This design was run with modified .lib files in place of the original ASAP7 PDK's. Gate delays, capacitances and power were changed (see the excerpt below), so these are not the results of the original ASAP7. The PDK's .lef, .gds and wire RC files are unchanged.

`src/rtl/bus_arbiter.sv`:
```
// Two-master arbiter and access sequencer in front of memory_bus.
// Fixed CPU (master 0) priority, with a starvation guard that forces a master 1 grant.
module bus_arbiter #(
    parameter int unsigned STARVE_LIMIT = 4,
    parameter int unsigned HALT_TIMEOUT = 4096
) (
    input  logic        clk,
    input  logic        reset,
    input  logic        m0_req,
    input  logic [23:0] m0_address,
    input  logic        m0_write,
    input  logic [7:0]  m0_wdata,
    output logic [7:0]  m0_rdata,
    output logic        m0_done,
    output logic        m0_error,
    input  logic        m1_req,
    input  logic [23:0] m1_address,
    input  logic        m1_write,
    input  logic [7:0]  m1_wdata,
    output logic [7:0]  m1_rdata,
    output logic        m1_done,
    output logic        m1_error,
    output logic [23:0] bus_address,
    output logic [7:0]  bus_data_in,
    input  logic [7:0]  bus_data_out,
    output logic        bus_enable,
    output logic        write_enable,
    input  logic        bus_halt
);

    localparam logic [3:0]  L_STARVE    = 4'(STARVE_LIMIT);
    localparam logic [15:0] L_HALT_LAST = 16'(HALT_TIMEOUT - 1);

    typedef enum logic [1:0] {
        ST_IDLE   = 2'd0,
        ST_ACCESS = 2'd1,
        ST_DONE   = 2'd2
    } state_t;

    state_t      r_state;
    logic        r_owner;
    logic [3:0]  r_streak;
    logic [15:0] r_halt_cnt;

    logic        w_any_req;
    logic        w_grant_m1;
    logic [23:0] w_sel_address;
    logic [7:0]  w_sel_wdata;
    logic        w_sel_write;

    // Master 1 wins when the CPU is idle or has been served STARVE_LIMIT times in a row.
    assign w_any_req     = m0_req | m1_req;
    assign w_grant_m1    = m1_req & (~m0_req | (r_streak == L_STARVE));
    assign w_sel_address = w_grant_m1 ? m1_address : m0_address;
    assign w_sel_wdata   = w_grant_m1 ? m1_wdata   : m0_wdata;
    assign w_sel_write   = w_grant_m1 ? m1_write   : m0_write;

    // Arbitration FSM with registered bus and completion outputs.
    always_ff @(posedge clk or negedge reset) begin
        if (!reset) begin
            r_state      <= ST_IDLE;
            r_owner      <= 1'b0;
            r_streak     <= 4'd0;
            r_halt_cnt   <= 16'd0;
            bus_address  <= 24'd0;
            bus_data_in  <= 8'd0;
            bus_enable   <= 1'b0;
            write_enable <= 1'b0;
            m0_rdata     <= 8'd0;
            m1_rdata     <= 8'd0;
            m0_done      <= 1'b0;
            m1_done      <= 1'b0;
            m0_error     <= 1'b0;
            m1_error     <= 1'b0;
        end else begin
            m0_done  <= 1'b0;
            m1_done  <= 1'b0;
            m0_error <= 1'b0;
            m1_error <= 1'b0;
            case (r_state)
                ST_IDLE: begin
                    if (w_any_req) begin
                        r_owner      <= w_grant_m1;
                        bus_address  <= w_sel_address;
                        bus_data_in  <= w_sel_wdata;
                        write_enable <= w_sel_write;
                        bus_enable   <= 1'b1;
                        r_halt_cnt   <= 16'd0;
                        r_state      <= ST_ACCESS;
                        if (!w_grant_m1 && m1_req) begin
                            r_streak <= (r_streak >= L_STARVE) ? L_STARVE : r_streak + 4'd1;
                        end else begin
                            r_streak <= 4'd0;
                        end
                    end else begin
                        r_state <= ST_IDLE;
                    end
                end
                ST_ACCESS: begin
                    if (!bus_halt) begin
                        if (!write_enable) begin
                            if (r_owner) begin
                                m1_rdata <= bus_data_out;
                            end else begin
                                m0_rdata <= bus_data_out;
                            end
                        end else begin
                            r_halt_cnt <= r_halt_cnt;
                        end
                        bus_enable   <= 1'b0;
                        write_enable <= 1'b0;
                        m0_done      <= ~r_owner;
                        m1_done      <= r_owner;
                        r_state      <= ST_DONE;
                    end else if (r_halt_cnt == L_HALT_LAST) begin
                        // Timed out: read data reads back as all ones.
                        if (!write_enable) begin
                            if (r_owner) begin
                                m1_rdata <= 8'hFF;
                            end else begin
                                m0_rdata <= 8'hFF;
                            end
                        end else begin
                            r_halt_cnt <= r_halt_cnt;
                        end
                        bus_enable   <= 1'b0;
                        write_enable <= 1'b0;
                        m0_done      <= ~r_owner;
                        m1_done      <= r_owner;
                        m0_error     <= ~r_owner;
                        m1_error     <= r_owner;
                        r_state      <= ST_DONE;
                    end else begin
                        r_halt_cnt <= r_halt_cnt + 16'd1;
                    end
                end
                ST_DONE: begin
                    r_state <= ST_IDLE;
                end
                default: begin
                    r_state      <= ST_IDLE;
                    bus_enable   <= 1'b0;
                    write_enable <= 1'b0;
                end
            endcase
        end
    end

endmodule

```
`config.mk`:
```
export PLATFORM = asap7
export DESIGN_NAME = bus_arbiter
export DESIGN_NICKNAME = d
export VERILOG_FILES = /design/src/rtl/bus_arbiter.sv
export SDC_FILE = /design/constraint.sdc
export NUM_CORES = 1
export LEC_CHECK = 0
export BUFFER_PORTS_ARGS = -buffer_cell BUFx2_ASAP7_75t_R
export CORE_MARGIN = 1.5
export CORE_UTILIZATION = 48
export CORNER = TC
export CTS_CLUSTER_SIZE = 12
export DETAILED_ROUTE_END_ITERATION = 16
export HOLD_SLACK_MARGIN = 10.0
export MAX_ROUTING_LAYER = M5
export PLACE_DENSITY = 0.8
export SETUP_SLACK_MARGIN = 40.0
export SYNTH_ARGS = -nofsm -noshare
export SYNTH_HDL_FRONTEND = slang
export SYNTH_SLANG_ARGS = --single-unit
export TC_NLDM_LIB_FILES = /design/modified/asap7sc7p5t_AO_RVT_TT_nldm_211120.lib /design/modified/asap7sc7p5t_INVBUF_RVT_TT_nldm_220122.lib /design/modified/asap7sc7p5t_OA_RVT_TT_nldm_211120.lib /design/modified/asap7sc7p5t_SIMPLE_RVT_TT_nldm_211120.lib /design/modified/asap7sc7p5t_SEQ_RVT_TT_nldm_220123.lib
```
`constraint.sdc`:
```
# times in ps, capacitances in fF
create_clock -name clk -period 260 [get_ports clk]
set_input_delay 13 -clock clk [delete_from_list [all_inputs] [get_ports clk]]
set_output_delay 13 -clock clk [all_outputs]
set_load 5 [all_outputs]
```
`asap7_excerpts/config.mk`:
```
# Excerpt of asap7/config.mk
# The design's config.mk overrides what is set with ?=.
export DONT_USE_CELLS          = *x1p*_ASAP7* *xp*_ASAP7*
export DONT_USE_CELLS          += SDF* ICG*
export IO_PLACER_H             ?= M4
export IO_PLACER_V             ?= M5
export PLACE_DENSITY ?= 0.60
export MIN_ROUTING_LAYER       ?= M2
export MIN_CLK_ROUTING_LAYER   ?= M4
export MAX_ROUTING_LAYER       ?= M7
```
`asap7_excerpts/tech.lef`:
```
# Excerpt of asap7/lef/asap7_tech_1x_201209.lef
LAYER M2
  TYPE ROUTING ;
  DIRECTION HORIZONTAL ;
  WIDTH 0.018 ;
  PITCH 0.045 0.036 ;
END M2
LAYER M3
  TYPE ROUTING ;
  DIRECTION VERTICAL ;
  PITCH 0.036 ;
  WIDTH 0.018 ;
END M3
LAYER M4
  TYPE ROUTING ;
  DIRECTION HORIZONTAL ;
  PITCH 0.048 ;
  WIDTH 0.024 ;
END M4
LAYER M5
  TYPE ROUTING ;
  DIRECTION VERTICAL ;
  PITCH 0.048 ;
  WIDTH 0.024 ;
END M5
LAYER M6
  TYPE ROUTING ;
  DIRECTION HORIZONTAL ;
  PITCH 0.064 ;
  WIDTH 0.032 ;
END M6
LAYER M7
  TYPE ROUTING ;
  DIRECTION VERTICAL ;
  PITCH 0.064 ;
  WIDTH 0.032 ;
  TYPE ROUTING ;
  DIRECTION VERTICAL ;
END M7
# Excerpt of asap7/lef/asap7sc7p5t_28_R_1x_220121a.lef
SITE asap7sc7p5t
  CLASS CORE ;
  SIZE 0.054 BY 0.270 ;
END asap7sc7p5t
```
`asap7_excerpts/setRC.tcl`:
```
# Excerpt of asap7/setRC.tcl
# kohm/um and fF/um, for estimates until the routed wires are extracted.
set_layer_rc -layer M2 -resistance 4.62311E-02 -capacitance 1.84542E-01
set_layer_rc -layer M3 -resistance 3.63251E-02 -capacitance 1.53955E-01
set_layer_rc -layer M4 -resistance 2.03083E-02 -capacitance 1.89434E-01
set_layer_rc -layer M5 -resistance 1.93005E-02 -capacitance 1.71593E-01
set_layer_rc -layer M6 -resistance 1.18619E-02 -capacitance 1.76146E-01
set_layer_rc -layer M7 -resistance 1.25311E-02 -capacitance 1.47030E-01
set_wire_rc -signal -resistance 3.23151E-02 -capacitance 1.73323E-01
set_wire_rc -clock -resistance 5.13971E-02 -capacitance 1.44549E-01
```
`asap7_excerpts/modified/cells.lib`:
```
/* modified .lib: these are not the original PDK's values */
/* An excerpt, not the whole library; the values are the modified ones that the flow read. Cells:
   for some kinds of gate, the type with the most total area after synthesis (run 1). It also covers
   part of the worst setup path after synthesis (run 1). Delay tables are given for some arcs of
   that path, cut to the rows and columns near its slews and loads. Of an arc's conditions, only
   those that set its delay on the path are kept. Further tables are examples, with their first few
   index points only. All files have the units and conditions of the first. Everything else is left
   out. */
/* /design/modified/asap7sc7p5t_AO_RVT_TT_nldm_211120.lib (modified) */
library (asap7sc7p5t_AO_RVT_TT_nldm_211120) {
  delay_model : table_lookup;
  capacitive_load_unit (1,ff);
  leakage_power_unit : "1pW";
  time_unit : "1ps";
  voltage_unit : "1V";
  nom_voltage : 0.7;
  lu_table_template (delay_template_7x7_x1) {
    variable_1 : input_net_transition;
    variable_2 : total_output_net_capacitance;
  }
  power_lut_template (power_template_7x7_x1) {
    variable_1 : input_transition_time;
    variable_2 : total_output_net_capacitance;
  }
  cell (AO21x1_ASAP7_75t_R) {
    area : 0.08748;
    leakage_power () {
      value : 94.6397;
    }
    pin (Y) {
      direction : output;
      function : "(A1 * A2) + (B)";
      timing () {
        related_pin : "A1";
        timing_sense : positive_unate;
        timing_type : combinational;
        cell_rise (delay_template_7x7_x1) {
          index_1 ("5, 10, 20, 40");
          index_2 ("0.72, 1.44");
          values ( \
            "12.1165, 14.4947", \
            "12.9216, 15.2986", \
            "14.4005, 16.78", \
            "16.7095, 19.1298" \
          );
        }
      }
      internal_power () {
        related_pin : "B";
        when : "(!A1 * !A2)";
        rise_power (power_template_7x7_x1) {
          index_1 ("5, 10");
          index_2 ("0.72, 1.44, 2.88");
          values ( \
            "0.0788362, 0.0819983, 0.0845871", \
            "0.0755914, 0.0785749, 0.0812588" \
          );
        }
      }
    }
    pin (A1) {
      direction : input;
      capacitance : 0.711712;
      rise_capacitance : 0.711712;
      fall_capacitance : 0.700773;
    }
    pin (A2) {
      direction : input;
      capacitance : 0.729626;
      rise_capacitance : 0.729626;
      fall_capacitance : 0.729101;
    }
    pin (B) {
      direction : input;
      capacitance : 0.730543;
      rise_capacitance : 0.722573;
      fall_capacitance : 0.730543;
    }
  }
}
/* /design/modified/asap7sc7p5t_INVBUF_RVT_TT_nldm_220122.lib (modified) */
library (asap7sc7p5t_INVBUF_RVT_TT_nldm_211120) {
  lu_table_template (delay_template_7x7_x1) {
    variable_1 : input_net_transition;
    variable_2 : total_output_net_capacitance;
  }
  cell (BUFx2_ASAP7_75t_R) {
    area : 0.0729;
    leakage_power () {
      value : 178.718;
    }
    pin (Y) {
      direction : output;
      function : "A";
    }
    pin (A) {
      direction : input;
      capacitance : 0.742648;
      rise_capacitance : 0.742648;
      fall_capacitance : 0.74258;
    }
  }
  cell (BUFx6f_ASAP7_75t_R) {
    area : 0.1458;
    pin (Y) {
      direction : output;
      function : "A";
      timing () {
        related_pin : "A";
        timing_sense : positive_unate;
        timing_type : combinational;
        cell_rise (delay_template_7x7_x1) {
          index_1 ("40, 80, 160");
          index_2 ("5.76, 11.52");
          values ( \
            "29.366, 33.9965", \
            "36.8324, 41.5435", \
            "46.7659, 51.7169" \
          );
        }
      }
    }
    pin (A) {
      direction : input;
      capacitance : 1.67199;
      rise_capacitance : 1.67035;
      fall_capacitance : 1.67199;
    }
  }
  cell (INVx1_ASAP7_75t_R) {
    area : 0.04374;
    leakage_power () {
      value : 42.4618;
    }
    pin (Y) {
      direction : output;
      function : "!A";
      timing () {
        related_pin : "A";
        timing_sense : negative_unate;
        timing_type : combinational;
        cell_rise (delay_template_7x7_x1) {
          index_1 ("5, 10");
          index_2 ("0.72, 1.44");
          values ( \
            "5.45665, 7.77459", \
            "6.87249, 9.17656" \
          );
        }
      }
    }
    pin (A) {
      direction : input;
      capacitance : 0.675722;
      rise_capacitance : 0.675722;
      fall_capacitance : 0.675415;
    }
  }
}
/* /design/modified/asap7sc7p5t_OA_RVT_TT_nldm_211120.lib (modified) */
library (asap7sc7p5t_OA_RVT_TT_nldm_211120) {
  lu_table_template (delay_template_7x7_x1) {
    variable_1 : input_net_transition;
    variable_2 : total_output_net_capacitance;
  }
  power_lut_template (power_template_7x7_x1) {
    variable_1 : input_transition_time;
    variable_2 : total_output_net_capacitance;
  }
  cell (OA21x2_ASAP7_75t_R) {
    area : 0.10206;
    leakage_power () {
      value : 195.604;
    }
    pin (Y) {
      direction : output;
      function : "(A1 * B) + (A2 * B)";
      timing () {
        related_pin : "B";
        timing_sense : positive_unate;
        timing_type : combinational;
        when : "(A1 * !A2)";
        cell_rise (delay_template_7x7_x1) {
          index_1 ("5, 10");
          index_2 ("1.44, 2.88");
          values ( \
            "18.9597, 22.1593", \
            "19.9609, 23.1591" \
          );
        }
      }
      internal_power () {
        related_pin : "B";
        when : "(!A1 * A2)";
        rise_power (power_template_7x7_x1) {
          index_1 ("5, 10, 20");
          index_2 ("1.44, 2.88, 5.76");
          values ( \
            "0.157901, 0.165532, 0.173274", \
            "0.154535, 0.161936, 0.169875", \
            "0.150731, 0.154157, 0.16278" \
          );
        }
      }
    }
    pin (A1) {
      direction : input;
      capacitance : 0.721089;
      rise_capacitance : 0.711288;
      fall_capacitance : 0.721089;
    }
    pin (A2) {
      direction : input;
      capacitance : 0.760358;
      rise_capacitance : 0.759101;
      fall_capacitance : 0.760358;
    }
    pin (B) {
      direction : input;
      capacitance : 0.74445;
      rise_capacitance : 0.74445;
      fall_capacitance : 0.734644;
    }
  }
}
/* /design/modified/asap7sc7p5t_SIMPLE_RVT_TT_nldm_211120.lib (modified) */
library (asap7sc7p5t_SIMPLE_RVT_TT_nldm_211120) {
  lu_table_template (delay_template_7x7_x1) {
    variable_1 : input_net_transition;
    variable_2 : total_output_net_capacitance;
  }
  cell (AND3x1_ASAP7_75t_R) {
    area : 0.08748;
    leakage_power () {
      value : 129.98;
    }
    pin (Y) {
      direction : output;
      function : "(A * B * C)";
      timing () {
        related_pin : "A";
        timing_sense : positive_unate;
        timing_type : combinational;
        cell_rise (delay_template_7x7_x1) {
          index_1 ("5, 10, 20");
          index_2 ("0.72, 1.44");
          values ( \
            "22.7793, 26.713", \
            "24.127, 28.1098", \
            "27.1077, 30.9761" \
          );
        }
      }
    }
    pin (A) {
      direction : input;
      capacitance : 0.713604;
      rise_capacitance : 0.712813;
      fall_capacitance : 0.713604;
    }
    pin (B) {
      direction : input;
      capacitance : 0.669148;
      rise_capacitance : 0.669148;
      fall_capacitance : 0.654732;
    }
    pin (C) {
      direction : input;
      capacitance : 0.668271;
      rise_capacitance : 0.668271;
      fall_capacitance : 0.652525;
    }
  }
  cell (NAND2x1_ASAP7_75t_R) {
    area : 0.08748;
    leakage_power () {
      value : 73.9008;
    }
    pin (Y) {
      direction : output;
      function : "(!A) + (!B)";
      timing () {
        related_pin : "A";
        timing_sense : negative_unate;
        timing_type : combinational;
        cell_rise (delay_template_7x7_x1) {
          index_1 ("5, 10, 20");
          index_2 ("0.72, 1.44");
          values ( \
            "7.8866, 10.1394", \
            "9.1903, 11.517", \
            "11.9705, 14.2534" \
          );
        }
      }
    }
    pin (A) {
      direction : input;
      capacitance : 1.00999;
      rise_capacitance : 1.00999;
      fall_capacitance : 0.97305;
    }
    pin (B) {
      direction : input;
      capacitance : 1.01014;
      rise_capacitance : 1.00862;
      fall_capacitance : 1.01014;
    }
  }
  cell (NOR2x1_ASAP7_75t_R) {
    area : 0.08748;
    leakage_power () {
      value : 117.35;
    }
    pin (Y) {
      direction : output;
      function : "(!A * !B)";
      timing () {
        related_pin : "A";
        timing_sense : negative_unate;
        timing_type : combinational;
        cell_rise (delay_template_7x7_x1) {
          index_1 ("5, 10, 20");
          index_2 ("0.72, 1.44");
          values ( \
            "6.93212, 9.02769", \
            "8.05518, 10.1673", \
            "9.83828, 12.1885" \
          );
        }
      }
    }
    pin (A) {
      direction : input;
      capacitance : 1.06144;
      rise_capacitance : 1.02157;
      fall_capacitance : 1.06144;
    }
    pin (B) {
      direction : input;
      capacitance : 1.07821;
      rise_capacitance : 1.07821;
      fall_capacitance : 1.07559;
    }
  }
  cell (OR4x1_ASAP7_75t_R) {
    area : 0.10206;
    leakage_power () {
      value : 93.2682;
    }
    pin (Y) {
      direction : output;
      function : "(A) + (B) + (C) + (D)";
    }
    pin (A) {
      direction : input;
      capacitance : 0.697525;
      rise_capacitance : 0.697525;
      fall_capacitance : 0.693223;
    }
    pin (B) {
      direction : input;
      capacitance : 0.64567;
      rise_capacitance : 0.633057;
      fall_capacitance : 0.64567;
    }
    pin (C) {
      direction : input;
      capacitance : 0.640899;
      rise_capacitance : 0.628324;
      fall_capacitance : 0.640899;
    }
    pin (D) {
      direction : input;
      capacitance : 0.663661;
      rise_capacitance : 0.649107;
      fall_capacitance : 0.663661;
    }
  }
  cell (OR5x1_ASAP7_75t_R) {
    area : 0.11664;
    pin (Y) {
      direction : output;
      function : "(A) + (B) + (C) + (D) + (E)";
      timing () {
        related_pin : "A";
        timing_sense : positive_unate;
        timing_type : combinational;
        cell_fall (delay_template_7x7_x1) {
          index_1 ("5, 10, 20");
          index_2 ("2.88, 5.76, 11.52");
          values ( \
            "36.9567, 45.9707, 61.5609", \
            "37.5452, 46.5676, 62.158", \
            "39.1166, 48.1377, 63.7583" \
          );
        }
      }
    }
    pin (A) {
      direction : input;
      capacitance : 0.604493;
      rise_capacitance : 0.604493;
      fall_capacitance : 0.602897;
    }
    pin (B) {
      direction : input;
      capacitance : 0.54951;
      rise_capacitance : 0.536043;
      fall_capacitance : 0.54951;
    }
    pin (C) {
      direction : input;
      capacitance : 0.547567;
      rise_capacitance : 0.533713;
      fall_capacitance : 0.547567;
    }
    pin (D) {
      direction : input;
      capacitance : 0.548304;
      rise_capacitance : 0.534738;
      fall_capacitance : 0.548304;
    }
    pin (E) {
      direction : input;
      capacitance : 0.591954;
      rise_capacitance : 0.577406;
      fall_capacitance : 0.591954;
    }
  }
  cell (TIEHIx1_ASAP7_75t_R) {
    area : 0.04374;
    leakage_power () {
      value : 1.32402;
    }
    pin (H) {
      direction : output;
      function : "1";
    }
  }
}
/* /design/modified/asap7sc7p5t_SEQ_RVT_TT_nldm_220123.lib (modified) */
library (asap7sc7p5t_SEQ_RVT_TT_nldm_220123) {
  lu_table_template (delay_template_7x7) {
    variable_1 : input_net_transition;
    variable_2 : total_output_net_capacitance;
  }
  power_lut_template (passive_power_template_7x1) {
    variable_1 : input_transition_time;
  }
  cell (DFFASRHQNx1_ASAP7_75t_R) {
    area : 0.37908;
    leakage_power () {
      value : 447.26;
    }
    pin (QN) {
      direction : output;
      function : "IQN";
      timing () {
        related_pin : "CLK";
        timing_sense : non_unate;
        timing_type : rising_edge;
        cell_fall (delay_template_7x7) {
          index_1 ("5, 10, 20");
          index_2 ("1.44, 2.88");
          values ( \
            "33.1358, 38.3132", \
            "34.119, 39.2989", \
            "36.0336, 41.2145" \
          );
        }
      }
    }
    pin (CLK) {
      direction : input;
      capacitance : 0.671204;
      rise_capacitance : 0.671204;
      fall_capacitance : 0.668589;
      internal_power () {
        when : "(!D * !RESETN * !SETN * !QN)";
        rise_power (passive_power_template_7x1) {
          index_1 ("5, 10, 20");
          values ( \
            "0.285705, 0.282596, 0.277374" \
          );
        }
      }
    }
    pin (D) {
      direction : input;
      capacitance : 0.814435;
      rise_capacitance : 0.814435;
      fall_capacitance : 0.810195;
    }
    pin (RESETN) {
      direction : input;
      capacitance : 1.0727;
      rise_capacitance : 1.0727;
      fall_capacitance : 1.06912;
    }
    pin (SETN) {
      direction : input;
      capacitance : 1.5652;
      rise_capacitance : 1.562;
      fall_capacitance : 1.5652;
    }
    ff (IQN,IQNN) {
      clear : "!SETN";
      clocked_on : "CLK";
      next_state : "!D";
      preset : "!RESETN";
    }
  }
}
```
(results with the modified .lib)
### Word level (Yosys, flattened, before mapping)

Cells that the tools add are included.

| storage, ports and cells | value |
|---|---|
| flip-flop bits (word level) | 77 |
| bits of input ports | 79 |
| output and inout port bits | 54 |
| word-level logic and storage cells | 88 |

| operators by class | value |
|---|---|
| add/subtract/negate cells | 2 |
| order comparisons | 1 |
| equal/unequal tests | 14 |
| multiplexer cells | 41 |
| bitwise operators | 6 |
| reduce and logical (&&, ||, !) cells | 10 |

Operator list:

| operator | number |
|---|---|
| $mux W8 | 13 |
| $mux W16 | 3 |
| $pmux W16 S2 | 1 |
| $mux W24 | 1 |
| $add A16 B1 Y16 const B | 1 |
| $eq A16 B12 Y1 const B | 1 |
| $mux W1 | 16 |
| $ne A2 B2 Y1 const B | 7 |
| $reduce_and A6 Y1 | 2 |
| $mux W4 | 2 |
| $pmux W1 S3 | 2 |
| $add A4 B1 Y4 const B | 1 |
| $eq A4 B3 Y1 const B | 1 |
| $ge A4 B3 Y1 const B | 1 |
| $mux W2 | 2 |
| $ne A2 B1 Y1 const B | 2 |
| $pmux W2 S2 | 1 |
| $reduce_and A4 Y1 | 1 |
| $reduce_bool A2 Y1 | 2 |
| $ne A3 B3 Y1 const B | 1 |
| $not A1 Y1 | 3 |
| $reduce_and A3 Y1 | 1 |
| $eq A2 B1 Y1 const B | 1 |
| $eq A2 B2 Y1 const B | 1 |
| 6 further kinds | 7 |

### Logic depth before layout (Yosys ltp)

Gate-level depths: netlist (run 1).

| depth | value |
|---|---|
| depth in word-level cells | 6 |
| mapped depth | 8 |
| gate-level depth less buffers | 5 |

### Least setup slack after synthesis (run 1)

OpenSTA, ideal clock, no wires.

| timing path | value |
|---|---|
| path type | register -> register |
| start | reg r_halt_cnt[0] |
| end | reg m1_rdata[0] |
| library setup time | 10.7 ps |
| arrival | 268.5 ps |
| data required time | 249.3 ps |
| path slack | -19.2 ps |
| cell stages (with the launch flop) | 9 |
| buffers on the path | 3 |
| clock period less this slack | 279.2 ps |
| cells stage by stage | DFFASRHQNx1 -> BUFx6f -> OR5x1 -> OR5x1 -> BUFx6f -> OAI21x1 -> BUFx6f -> AO21x1 -> OA21x2 |

| on the way | value |
|---|---|
| longest elaborated chain between the ends | 3 |
| elaborated cells on any way between the ends | 5 |
| those cells by class | eq/ne: 4; reduce/logical: 1 |

RTL lines:

| element | line | source |
|---|---|---|
| from (decl) | 43 | `logic [15:0] r_halt_cnt;` |
| from (signal assigned) | 108 | `r_halt_cnt <= r_halt_cnt;` |
| from (signal assigned) | 124 | `r_halt_cnt <= r_halt_cnt;` |
| from (signal assigned) | 134 | `r_halt_cnt <= r_halt_cnt + 16'd1;` |
| $eq A16 B12 Y1 (*) | 115 | `end else if (r_halt_cnt == L_HALT_LAST) begin` |
| $ne A2 B2 Y1 (no line) / $ne A2 B1 Y1 (equally long branches) | n/a |  |
| $reduce_and A6 Y1 (no line) (*) | n/a |  |
| to (signal assigned) | 103 | `m1_rdata <= bus_data_out;` |
| to (decl) | 20 | `output logic [7:0] m1_rdata,` |

Every way passes the cells marked *; elsewhere a longest branch is shown, timed or not.
A chain may end at the register's enable or synchronous reset.

### Worst setup path in the final report (run 1)

| timing path | value |
|---|---|
| start | reg r_halt_cnt[4] |
| end | reg m0_done |

| on the way | value |
|---|---|
| longest elaborated chain between the ends | 4 |

RTL lines:

| element | line | source |
|---|---|---|
| $eq A16 B12 Y1 | 115 |  |
| $mux W1 | 115 |  |
| $mux W1 | 100 | `if (!bus_halt) begin` |
| $mux W1 | 80 | `case (r_state)` |
| to (signal assigned) | 112 | `m0_done <= ~r_owner;` |
| to (signal assigned) | 128 | `m0_done <= ~r_owner;` |
| to (decl) | 14 | `output logic m0_done,` |

No other way between the ends.

### Use of the excerpt's cells after synthesis (run 1)

Instances and area:

| library cell | number | area (µm²) |
|---|---|---|
| DFFASRHQNx1 | 76 | 28.810 |
| OA21x2 | 66 | 6.736 |
| AO21x1 | 56 | 4.899 |
| AND3x1 | 41 | 3.587 |
| NAND2x1 | 39 | 3.412 |
| INVx1 | 62 | 2.712 |
| BUFx2 | 25 | 1.822 |
| OR4x1 | 6 | 0.612 |
| BUFx6f | 3 | 0.437 |
| OR5x1 | 3 | 0.350 |
| NOR2x1 | 2 | 0.175 |
| TIEHIx1 | 1 | 0.044 |
| types not in the excerpt (14) | 55 | 6.124 |
| total | 435 | 59.720 |

### Slew, load and delay along the worst setup path after synthesis (run 1)

OpenSTA, ideal clock, no wires.

| start of the path | value |
|---|---|
| path type | register -> register |
| clock arrival at the launching flip-flop | 0.0 ps |

Arcs:

| library cell | pins | transitions | input transition (ps) | fanout | output load (fF) | cell delay (ps) |
|---|---|---|---|---|---|---|
| DFFASRHQNx1 | CLK -> QN | rise -> fall | 0.0 | 1 | 1.67 | 33.0 |
| BUFx6f | A -> Y | fall -> fall | 16.8 | 8 | 7.05 | 25.0 |
| OR5x1 | A -> Y | fall -> fall | 13.8 | 4 | 3.23 | 39.2 |
| OR5x1 | D -> Y | fall -> fall | 25.7 | 1 | 1.67 | 41.5 |
| BUFx6f | A -> Y | fall -> fall | 17.7 | 8 | 7.58 | 25.8 |
| OAI21x1 | A2 -> Y | fall -> rise | 14.5 | 10 | 8.08 | 36.1 |
| BUFx6f | A -> Y | rise -> rise | 66.8 | 10 | 7.03 | 35.4 |
| AO21x1 | A1 -> Y | rise -> rise | 17.7 | 1 | 0.74 | 14.1 |
| OA21x2 | B -> Y | rise -> rise | 9.0 | 1 | 0.81 | 18.4 |

| at the end point | value |
|---|---|
| arrival | 268.5 ps |
| data required time | 249.3 ps |
| path slack | -19.2 ps |

(results with the modified .lib)
==> metrics, run 1 <==
status=completed; Filler cells=approximately 540; Routability Congestion=0.585; Max Slew Vio Count=0; RSZ-0062 raised after global routing=yes; most frequent cells after synthesis=76 x DFFASRHQNx1, 66 x OA21x2, 62 x INVx1, 56 x AO21x1, 41 x AND3x1; synthesized area per cell=0.137 um^2; clock sink count=76; vias=6000; WHS=between 15 and 20 ps; Tot GR Track Use=14.0%; via/cell ratio=6.45; # DRC=0; post-synthesis adder-cell area fraction=0%; CTS tree=done; largest family of logic cells by synthesized area=compound AO/OA/AOI/OAI gates; final setup fails=0; Setup crit start kind=flop; final core utilization=77.7%; Die Width=14.2 um; fin area=93.3 um^2; Cells after Synth=between 400 and 500; fin crit share=97.9%; first-pass GRT wire length=between 2 and 3 mm; worst slew pin tran=123 ps; reported max-cap violation count=0; clock slew at reported path FFs=35 ps; Pwr Total=~2300 uW; cell with the most instances after synthesis=DFFASRHQNx1; final layout net count=924; CP arrival=320 ps; multi-input logic area=25.7 um^2; synth top area cells=DFFASRHQNx1 48%, OA21x2 11%, AO21x1 8.2%; post-synthesis simple-gate area fraction=16.3%; crit end category=flop; Cell variety after synth=26; TritonCTS buffer count=9; PortBufs=132; Worst EP required=326 ps; Initial Util=49.7%; WS Path Type=reg -> reg; drt total wl=1.84 mm; Hold Violations, Final=0; area leader, netlist=DFFASRHQNx1; XOR/XNOR Fraction of Synth Area=0%; fraction of layout cells with a size suffix above 1=between 50% and 60%; cell area power density=24200 nW/um^2; Hold Crit Depth=5; Antenna Violating Nets Remaining=0; largest net degree at the start of global routing=50; Clock Latency Late Sink=78 ps; Ys Warns=1; worst-path fanout max=19; FF+latch count, synth=76; Compound-Gate Fraction of Synth Area=26.7%; top-area cell type share of the netlist area=48.2%; Layout area overhead=56.2%; total gr overflow=0; P_leak=0.0865 uW; starting DRC count in detailed routing=203; Antenna diodes=0; slew margin rel.=61.5%; maximum vdd drop=18100 uV; clk_skew=6.01 ps; DR pass1 iterations=4; r2r setup slk=6 ps; Seq. cell area=28.8 um^2; vias in the first global route=5505; # rows=40; fmax=3.93 GHz; Core Box Area=~120 um^2; mapped cell area=59.7 um^2; Post-synth top flop=DFFASRHQNx1; H-tree depth=3; Hold Path Class=in -> reg; # IOs=133; detailed placement HPWL=1.08 mm; Reg2Reg Depth=6; Post-DP Area=around 75 um^2; fraction of registers with async set/reset=100%; post-synthesis sequential area ratio=48.2%; Wirelength per Cell=roughly 2 um; CTS root buf=BUFx4; die height=14.2 um; Die ar.=200 um^2; minimum clock period=254 ps; CTS Buffer Depth=2
==> layer usage <==
metal | vias up | GRT usage (%) | routed length (um)
M1 | 2222 | - | -
M5 | 0 | 5.31 | 131
M3 | 482 | 23.2 | 960
M6 | 0 | - | 0
M2 | 3185 | 21.3 | 565
M4 | 111 | 2.54 | 183
M7 | - | - | 0
==> layout by cell type (no fill, tap or decap), drive strengths merged <==
| cell type | Yosys | final |
|---|---|---|
| INV | 62 | 63 |
| AO22 | 1 | 1 |
| AND4 | 3 | 3 |
| OA21 | 66 | 66 |
| NOR2 | 2 | 2 |
| AND3 | 43 | 43 |
| NAND2 | 40 | 40 |
| AO32 | 13 | 13 |
| OR3 | 4 | 4 |
| AOI211 | 1 | 1 |
| OAI22 | 1 | 1 |
| AND2 | 3 | 3 |
| BUF | 30 | 366 |
| OR4 | 6 | 6 |
| CKINVDC | 0 | 3 |
| AO21 | 56 | 56 |
| AOI21 | 1 | 1 |
| OAI21 | 18 | 18 |
| AO221 | 1 | 1 |
| DFFASRHQN | 76 | 76 |
| OR2 | 4 | 4 |
| OR5 | 3 | 3 |
| TIEHI | 1 | 76 |
==> logic make-up after synthesis <==
group / after synthesis
DFF: 76
AOI/OAI and AO/OA: 158
and+or+nand+nor: 108
buffers and inverters: 92
other: 1
==> power by group <==
group / internal, uW / switching, uW
registers: 580 / 118
clock network: 190 / 180
logic: 477 / 713
total: 1250 / 1010
==> critical path, stage by stage (launching register included) <==
cell and delay [ps]:
DFFASRHQNx1 40, OR5x1 41, OR5x1 46, BUFx6f 28, OAI21x1 15, BUFx6f 29
AND3x2 36
==> what timing repair did <==
action,4_1_cts,5_1_grt
hold endpoints to repair,111,28
gates resized for setup,6,10
hold buffers,149,41
pin swaps,1,3
cloned,1,1
setup buffers,4,2
setup endpoints to repair,38,71
==> flip-flops by register name, summed over array words and instances (netlist names) <==
register and flops:
m0_rdata 8, r_streak 3, m1_rdata 8, m1_done 1, bus_address 24, r_state 2
r_halt_cnt 16, write_enable 1, m1_error 1, m0_error 1, bus_enable 1, r_owner 1
bus_data_in 8, m0_done 1
==> worst paths after layout <==
| check | endpoint | from |
|---|---|---|
| max | m0_done | r_halt_cnt[4] |
| min | bus_address[17] | m0_address[17] |
| max reg2reg | m0_done | r_halt_cnt[4] |
| min reg2reg | bus_enable | bus_enable |
| max in group asynchronous | bus_address[21] | reset |
| min in group asynchronous | bus_address[7] | reset |
==> metrics by stage <==
step                      setup TNS [ps]  setup slack, ps  instances
after global routing                   0             1.73        930
after floorplan                     -335            -19.1        510
after CTS                              0             7.38        886
final                                  0             5.51        930
after global placement                 0             17.9        716
after detailed placement               0             13.8        716
==> cell type report <==
class                           count  share of cell area, %
Clock inverter                      4                   1.11
Timing Repair Buffer              354                   29.1
Tap cell                           80                   2.50
Sequential cell                    76                   30.9
Tie cell                           76                   3.56
Inverter                           62                   2.91
Clock buffer                       12                   2.39
Multi-Input combinational cell    266                   27.6
Note: power is estimated with default switching activity, not from simulation.
==> run 2: changes to the inputs <==
==> constraint.sdc (replaced) <==
# times in ps, capacitances in fF
create_clock -name clk -period 260 [get_ports clk]
set_input_delay 78 -clock clk [delete_from_list [all_inputs] [get_ports clk]]
set_output_delay 78 -clock clk [all_outputs]
set_load 5 [all_outputs]
(results with the modified .lib)
==> metrics, run 2 (synthesized netlist as in run 1, its figures left out) <==
TritonCTS buffer count=9 (unchanged); first-pass GRT wire length=2.38 mm (was 2.73 mm); Routability Congestion=0.590 (was 0.585); Layout area overhead=44.6% (was 56.2%); P_sw=1050 uW (was 1010 uW); fmax=3.87 GHz (was 3.93 GHz); final layout net count=790 (was 924); Initial Util=49.7% (unchanged); Worst EP required=326 ps (about the same); minimum clock period=258 ps (was 254 ps); most frequent cells in the layout=109 x BUFx3, 77 x BUFx2, 76 x DFFASRHQNx1, 76 x TIEHIx1, 66 x OA21x2 (was 321 x BUFx2, 76 x DFFASRHQNx1, 76 x TIEHIx1, 66 x OA21x2, 62 x INVx1); Filler cells=601 (was 536); drt total wl=1.51 mm (was 1.84 mm); critical path's largest stage delay=49 ps (was 46 ps); slew margin rel.=47.5% (was 61.5%); Most flops, register=bus_address (unchanged); Cell Int Power=1330 uW (was 1250 uW); multi-input logic area=25.7 um^2 (unchanged); CTS Buffer Depth=2 (unchanged); most common cell after layout, fill and taps aside=BUFx3 (was BUFx2); length of routed M3 wiring=750 um (was 960 um); status=completed (unchanged); Seq. cell area=28.8 um^2 (unchanged); worst path cell trace=OR5x1 -> OR5x2 -> BUFx6f -> OAI21x1 -> BUFx3 -> AO21x1 -> OA21x2 (was OR5x1 -> OR5x1 -> BUFx6f -> OAI21x1 -> BUFx6f -> AND3x2); reported max-cap violation count=0 (unchanged); fraction of layout cells with a size suffix above 1=46.2% (was 52.6%); fin crit share=99.3% (was 97.9%); critical path's slowest cell=OR5x2 (was OR5x1); Wirelength per Cell=1.90 um (was 1.98 um); DR pass1 iterations=3 (was 4); clock sink count=76 (unchanged); Largest register FFs=24 (unchanged); P_leak=0.0828 uW (was 0.0865 uW); largest net degree at the start of global routing=77 (was 50); Clock Latency Late Sink=78 ps (about the same); fin area=86.4 um^2 (was 93.3 um^2); CP arrival=324 ps (was 320 ps); biggest regs=bus_address (24), r_halt_cnt (16) (unchanged); Die ar.=200 um^2 (unchanged); starting DRC count in detailed routing=153 (was 203); worst slew pin tran=168 ps (was 123 ps); WS Path Type=reg -> reg (unchanged); CTS tree=done (unchanged); Inst Count DP=719 (was 716); PortBufs=132 (unchanged); total gr overflow=0 (unchanged); maximum vdd drop=19400 uV (was 18100 uV); # IOs=133 (unchanged); Hold Violations, Final=0 (unchanged); clock slew at reported path FFs=36 ps (was 35 ps); # DRC=0 (unchanged); Antenna diodes=0 (unchanged); die height=14.2 um (unchanged); RSZ-0062 raised after global routing=yes (unchanged); Post-DP Area=75.9 um^2 (was 75.0 um^2); M2 wire length=507 um (was 565 um); worst-path fanout max=5 (was 19); clock power share=10.9% (was 16.4%); Core Box Area=120 um^2 (unchanged); detailed placement HPWL=1.04 mm (was 1.08 mm); clk_skew=6.76 ps (was 6.01 ps); Hold Path Class=in -> reg (unchanged); Antenna Violating Nets Remaining=0 (unchanged); Die Width=14.2 um (unchanged); Setup crit start kind=flop (unchanged); CTS root buf=BUFx4 (unchanged); # rows=40 (unchanged); crit end category=flop (unchanged); WL M4=143 um (was 183 um); vias=5209 (was 6000); vias in the first global route=4916 (was 5505); via/cell ratio=6.54 (was 6.45); cell area power density=27600 nW/um^2 (was 24200 nW/um^2); final setup fails=0 (unchanged); sw frac=44.1% (was 44.7%); Non-Filler Instances=796 (was 930); Comb pwr share=59.9% (was 52.7%); Tot GR Track Use=12.1% (was 14.0%); sequential share of power=29.2% (was 30.9%); H-tree depth=3 (unchanged); Max Slew Vio Count=0 (unchanged)
-- run 2: changes by cell type in the layout (fill, tap and decap cells not counted), moves of 3 or more --
cell    change
INVx4       +3
BUFx6f     +21
BUFx2     -244
INVx1      -18
BUFx3      +89
INVx2      +18
-- run 2: cell type report --
| cell class | instances | share of cell area (%) |
|---|---|---|
| inverter | 62 | 3.44 |
| tie | 76 | 3.85 |
| timing repair buffer | 220 | 24.0 |
| tap | 80 | 2.70 |
| multi-input combinational | 266 | 29.8 |
| sequential | 76 | 33.4 |
| clock buffer | 9 | 1.06 |
| clock inverter | 7 | 1.79 |
-- run 2: worst paths after layout --
kind                            startpoint             end  slack, ps  cells after the start
min                        bus_data_out[7]     m0_rdata[7]         26                      2
max reg2reg                  r_halt_cnt[0]     m0_rdata[1]          2                      7
min reg2reg                 r_halt_cnt[14]  r_halt_cnt[14]         41                      1
max in group asynchronous            reset         m0_done        165                      2
max                          r_halt_cnt[0]     m0_rdata[1]          2                      7
min in group asynchronous            reset  bus_address[6]         29                      2
-- run 2: metrics by stage --
stage                     power [uW]  setup slack, ps  setup TNS, ps  hold slack (ps)  utilization [%]
after floorplan                 1550            -19.1           -335             36.2                -
after detailed placement        1810             1.58              0             38.0             63.2
after global routing            2450            -2.14          -8.38             21.7             71.9
final                           2380             1.72              0             26.3             71.9
after CTS                       2330             4.50              0             25.1             70.9
after global placement          1800             6.65              0             38.0             63.2
-- run 2: worst max-delay path, delay by kind of cell, from the launching register on --
kind	cells	cell delay, ps
AOI/OAI and AO/OA	3	60
buffers and inverters	2	57
and+or+nand+nor	2	89
DFF	1	39
-- run 2: repair_timing --
item	4_1_cts	5_1_grt
cloned	4	0
gates resized for setup	125	0
hold buffers	0	0
pin swaps	9	6
endpoints found under the setup margin	96	100
setup buffers	43	14
-- run 2: layer usage --
metal,vias up,global-route usage (%),part of all wire (%)
M6,0,-,0
M5,0,4.83,7.2
M7,-,-,0
M1,1954,-,-
M3,392,18.7,50
M2,2764,19.9,34
M4,99,1.96,9.5
-- run 2: power groups by stage --
stage	Clock [uW]	Combinational, uW	Sequential (uW)
after floorplan	0	845	701
after global placement	0	1090	704
after detailed placement	0	1100	708
after CTS	261	1380	695
after global routing	272	1480	704
final	261	1430	695
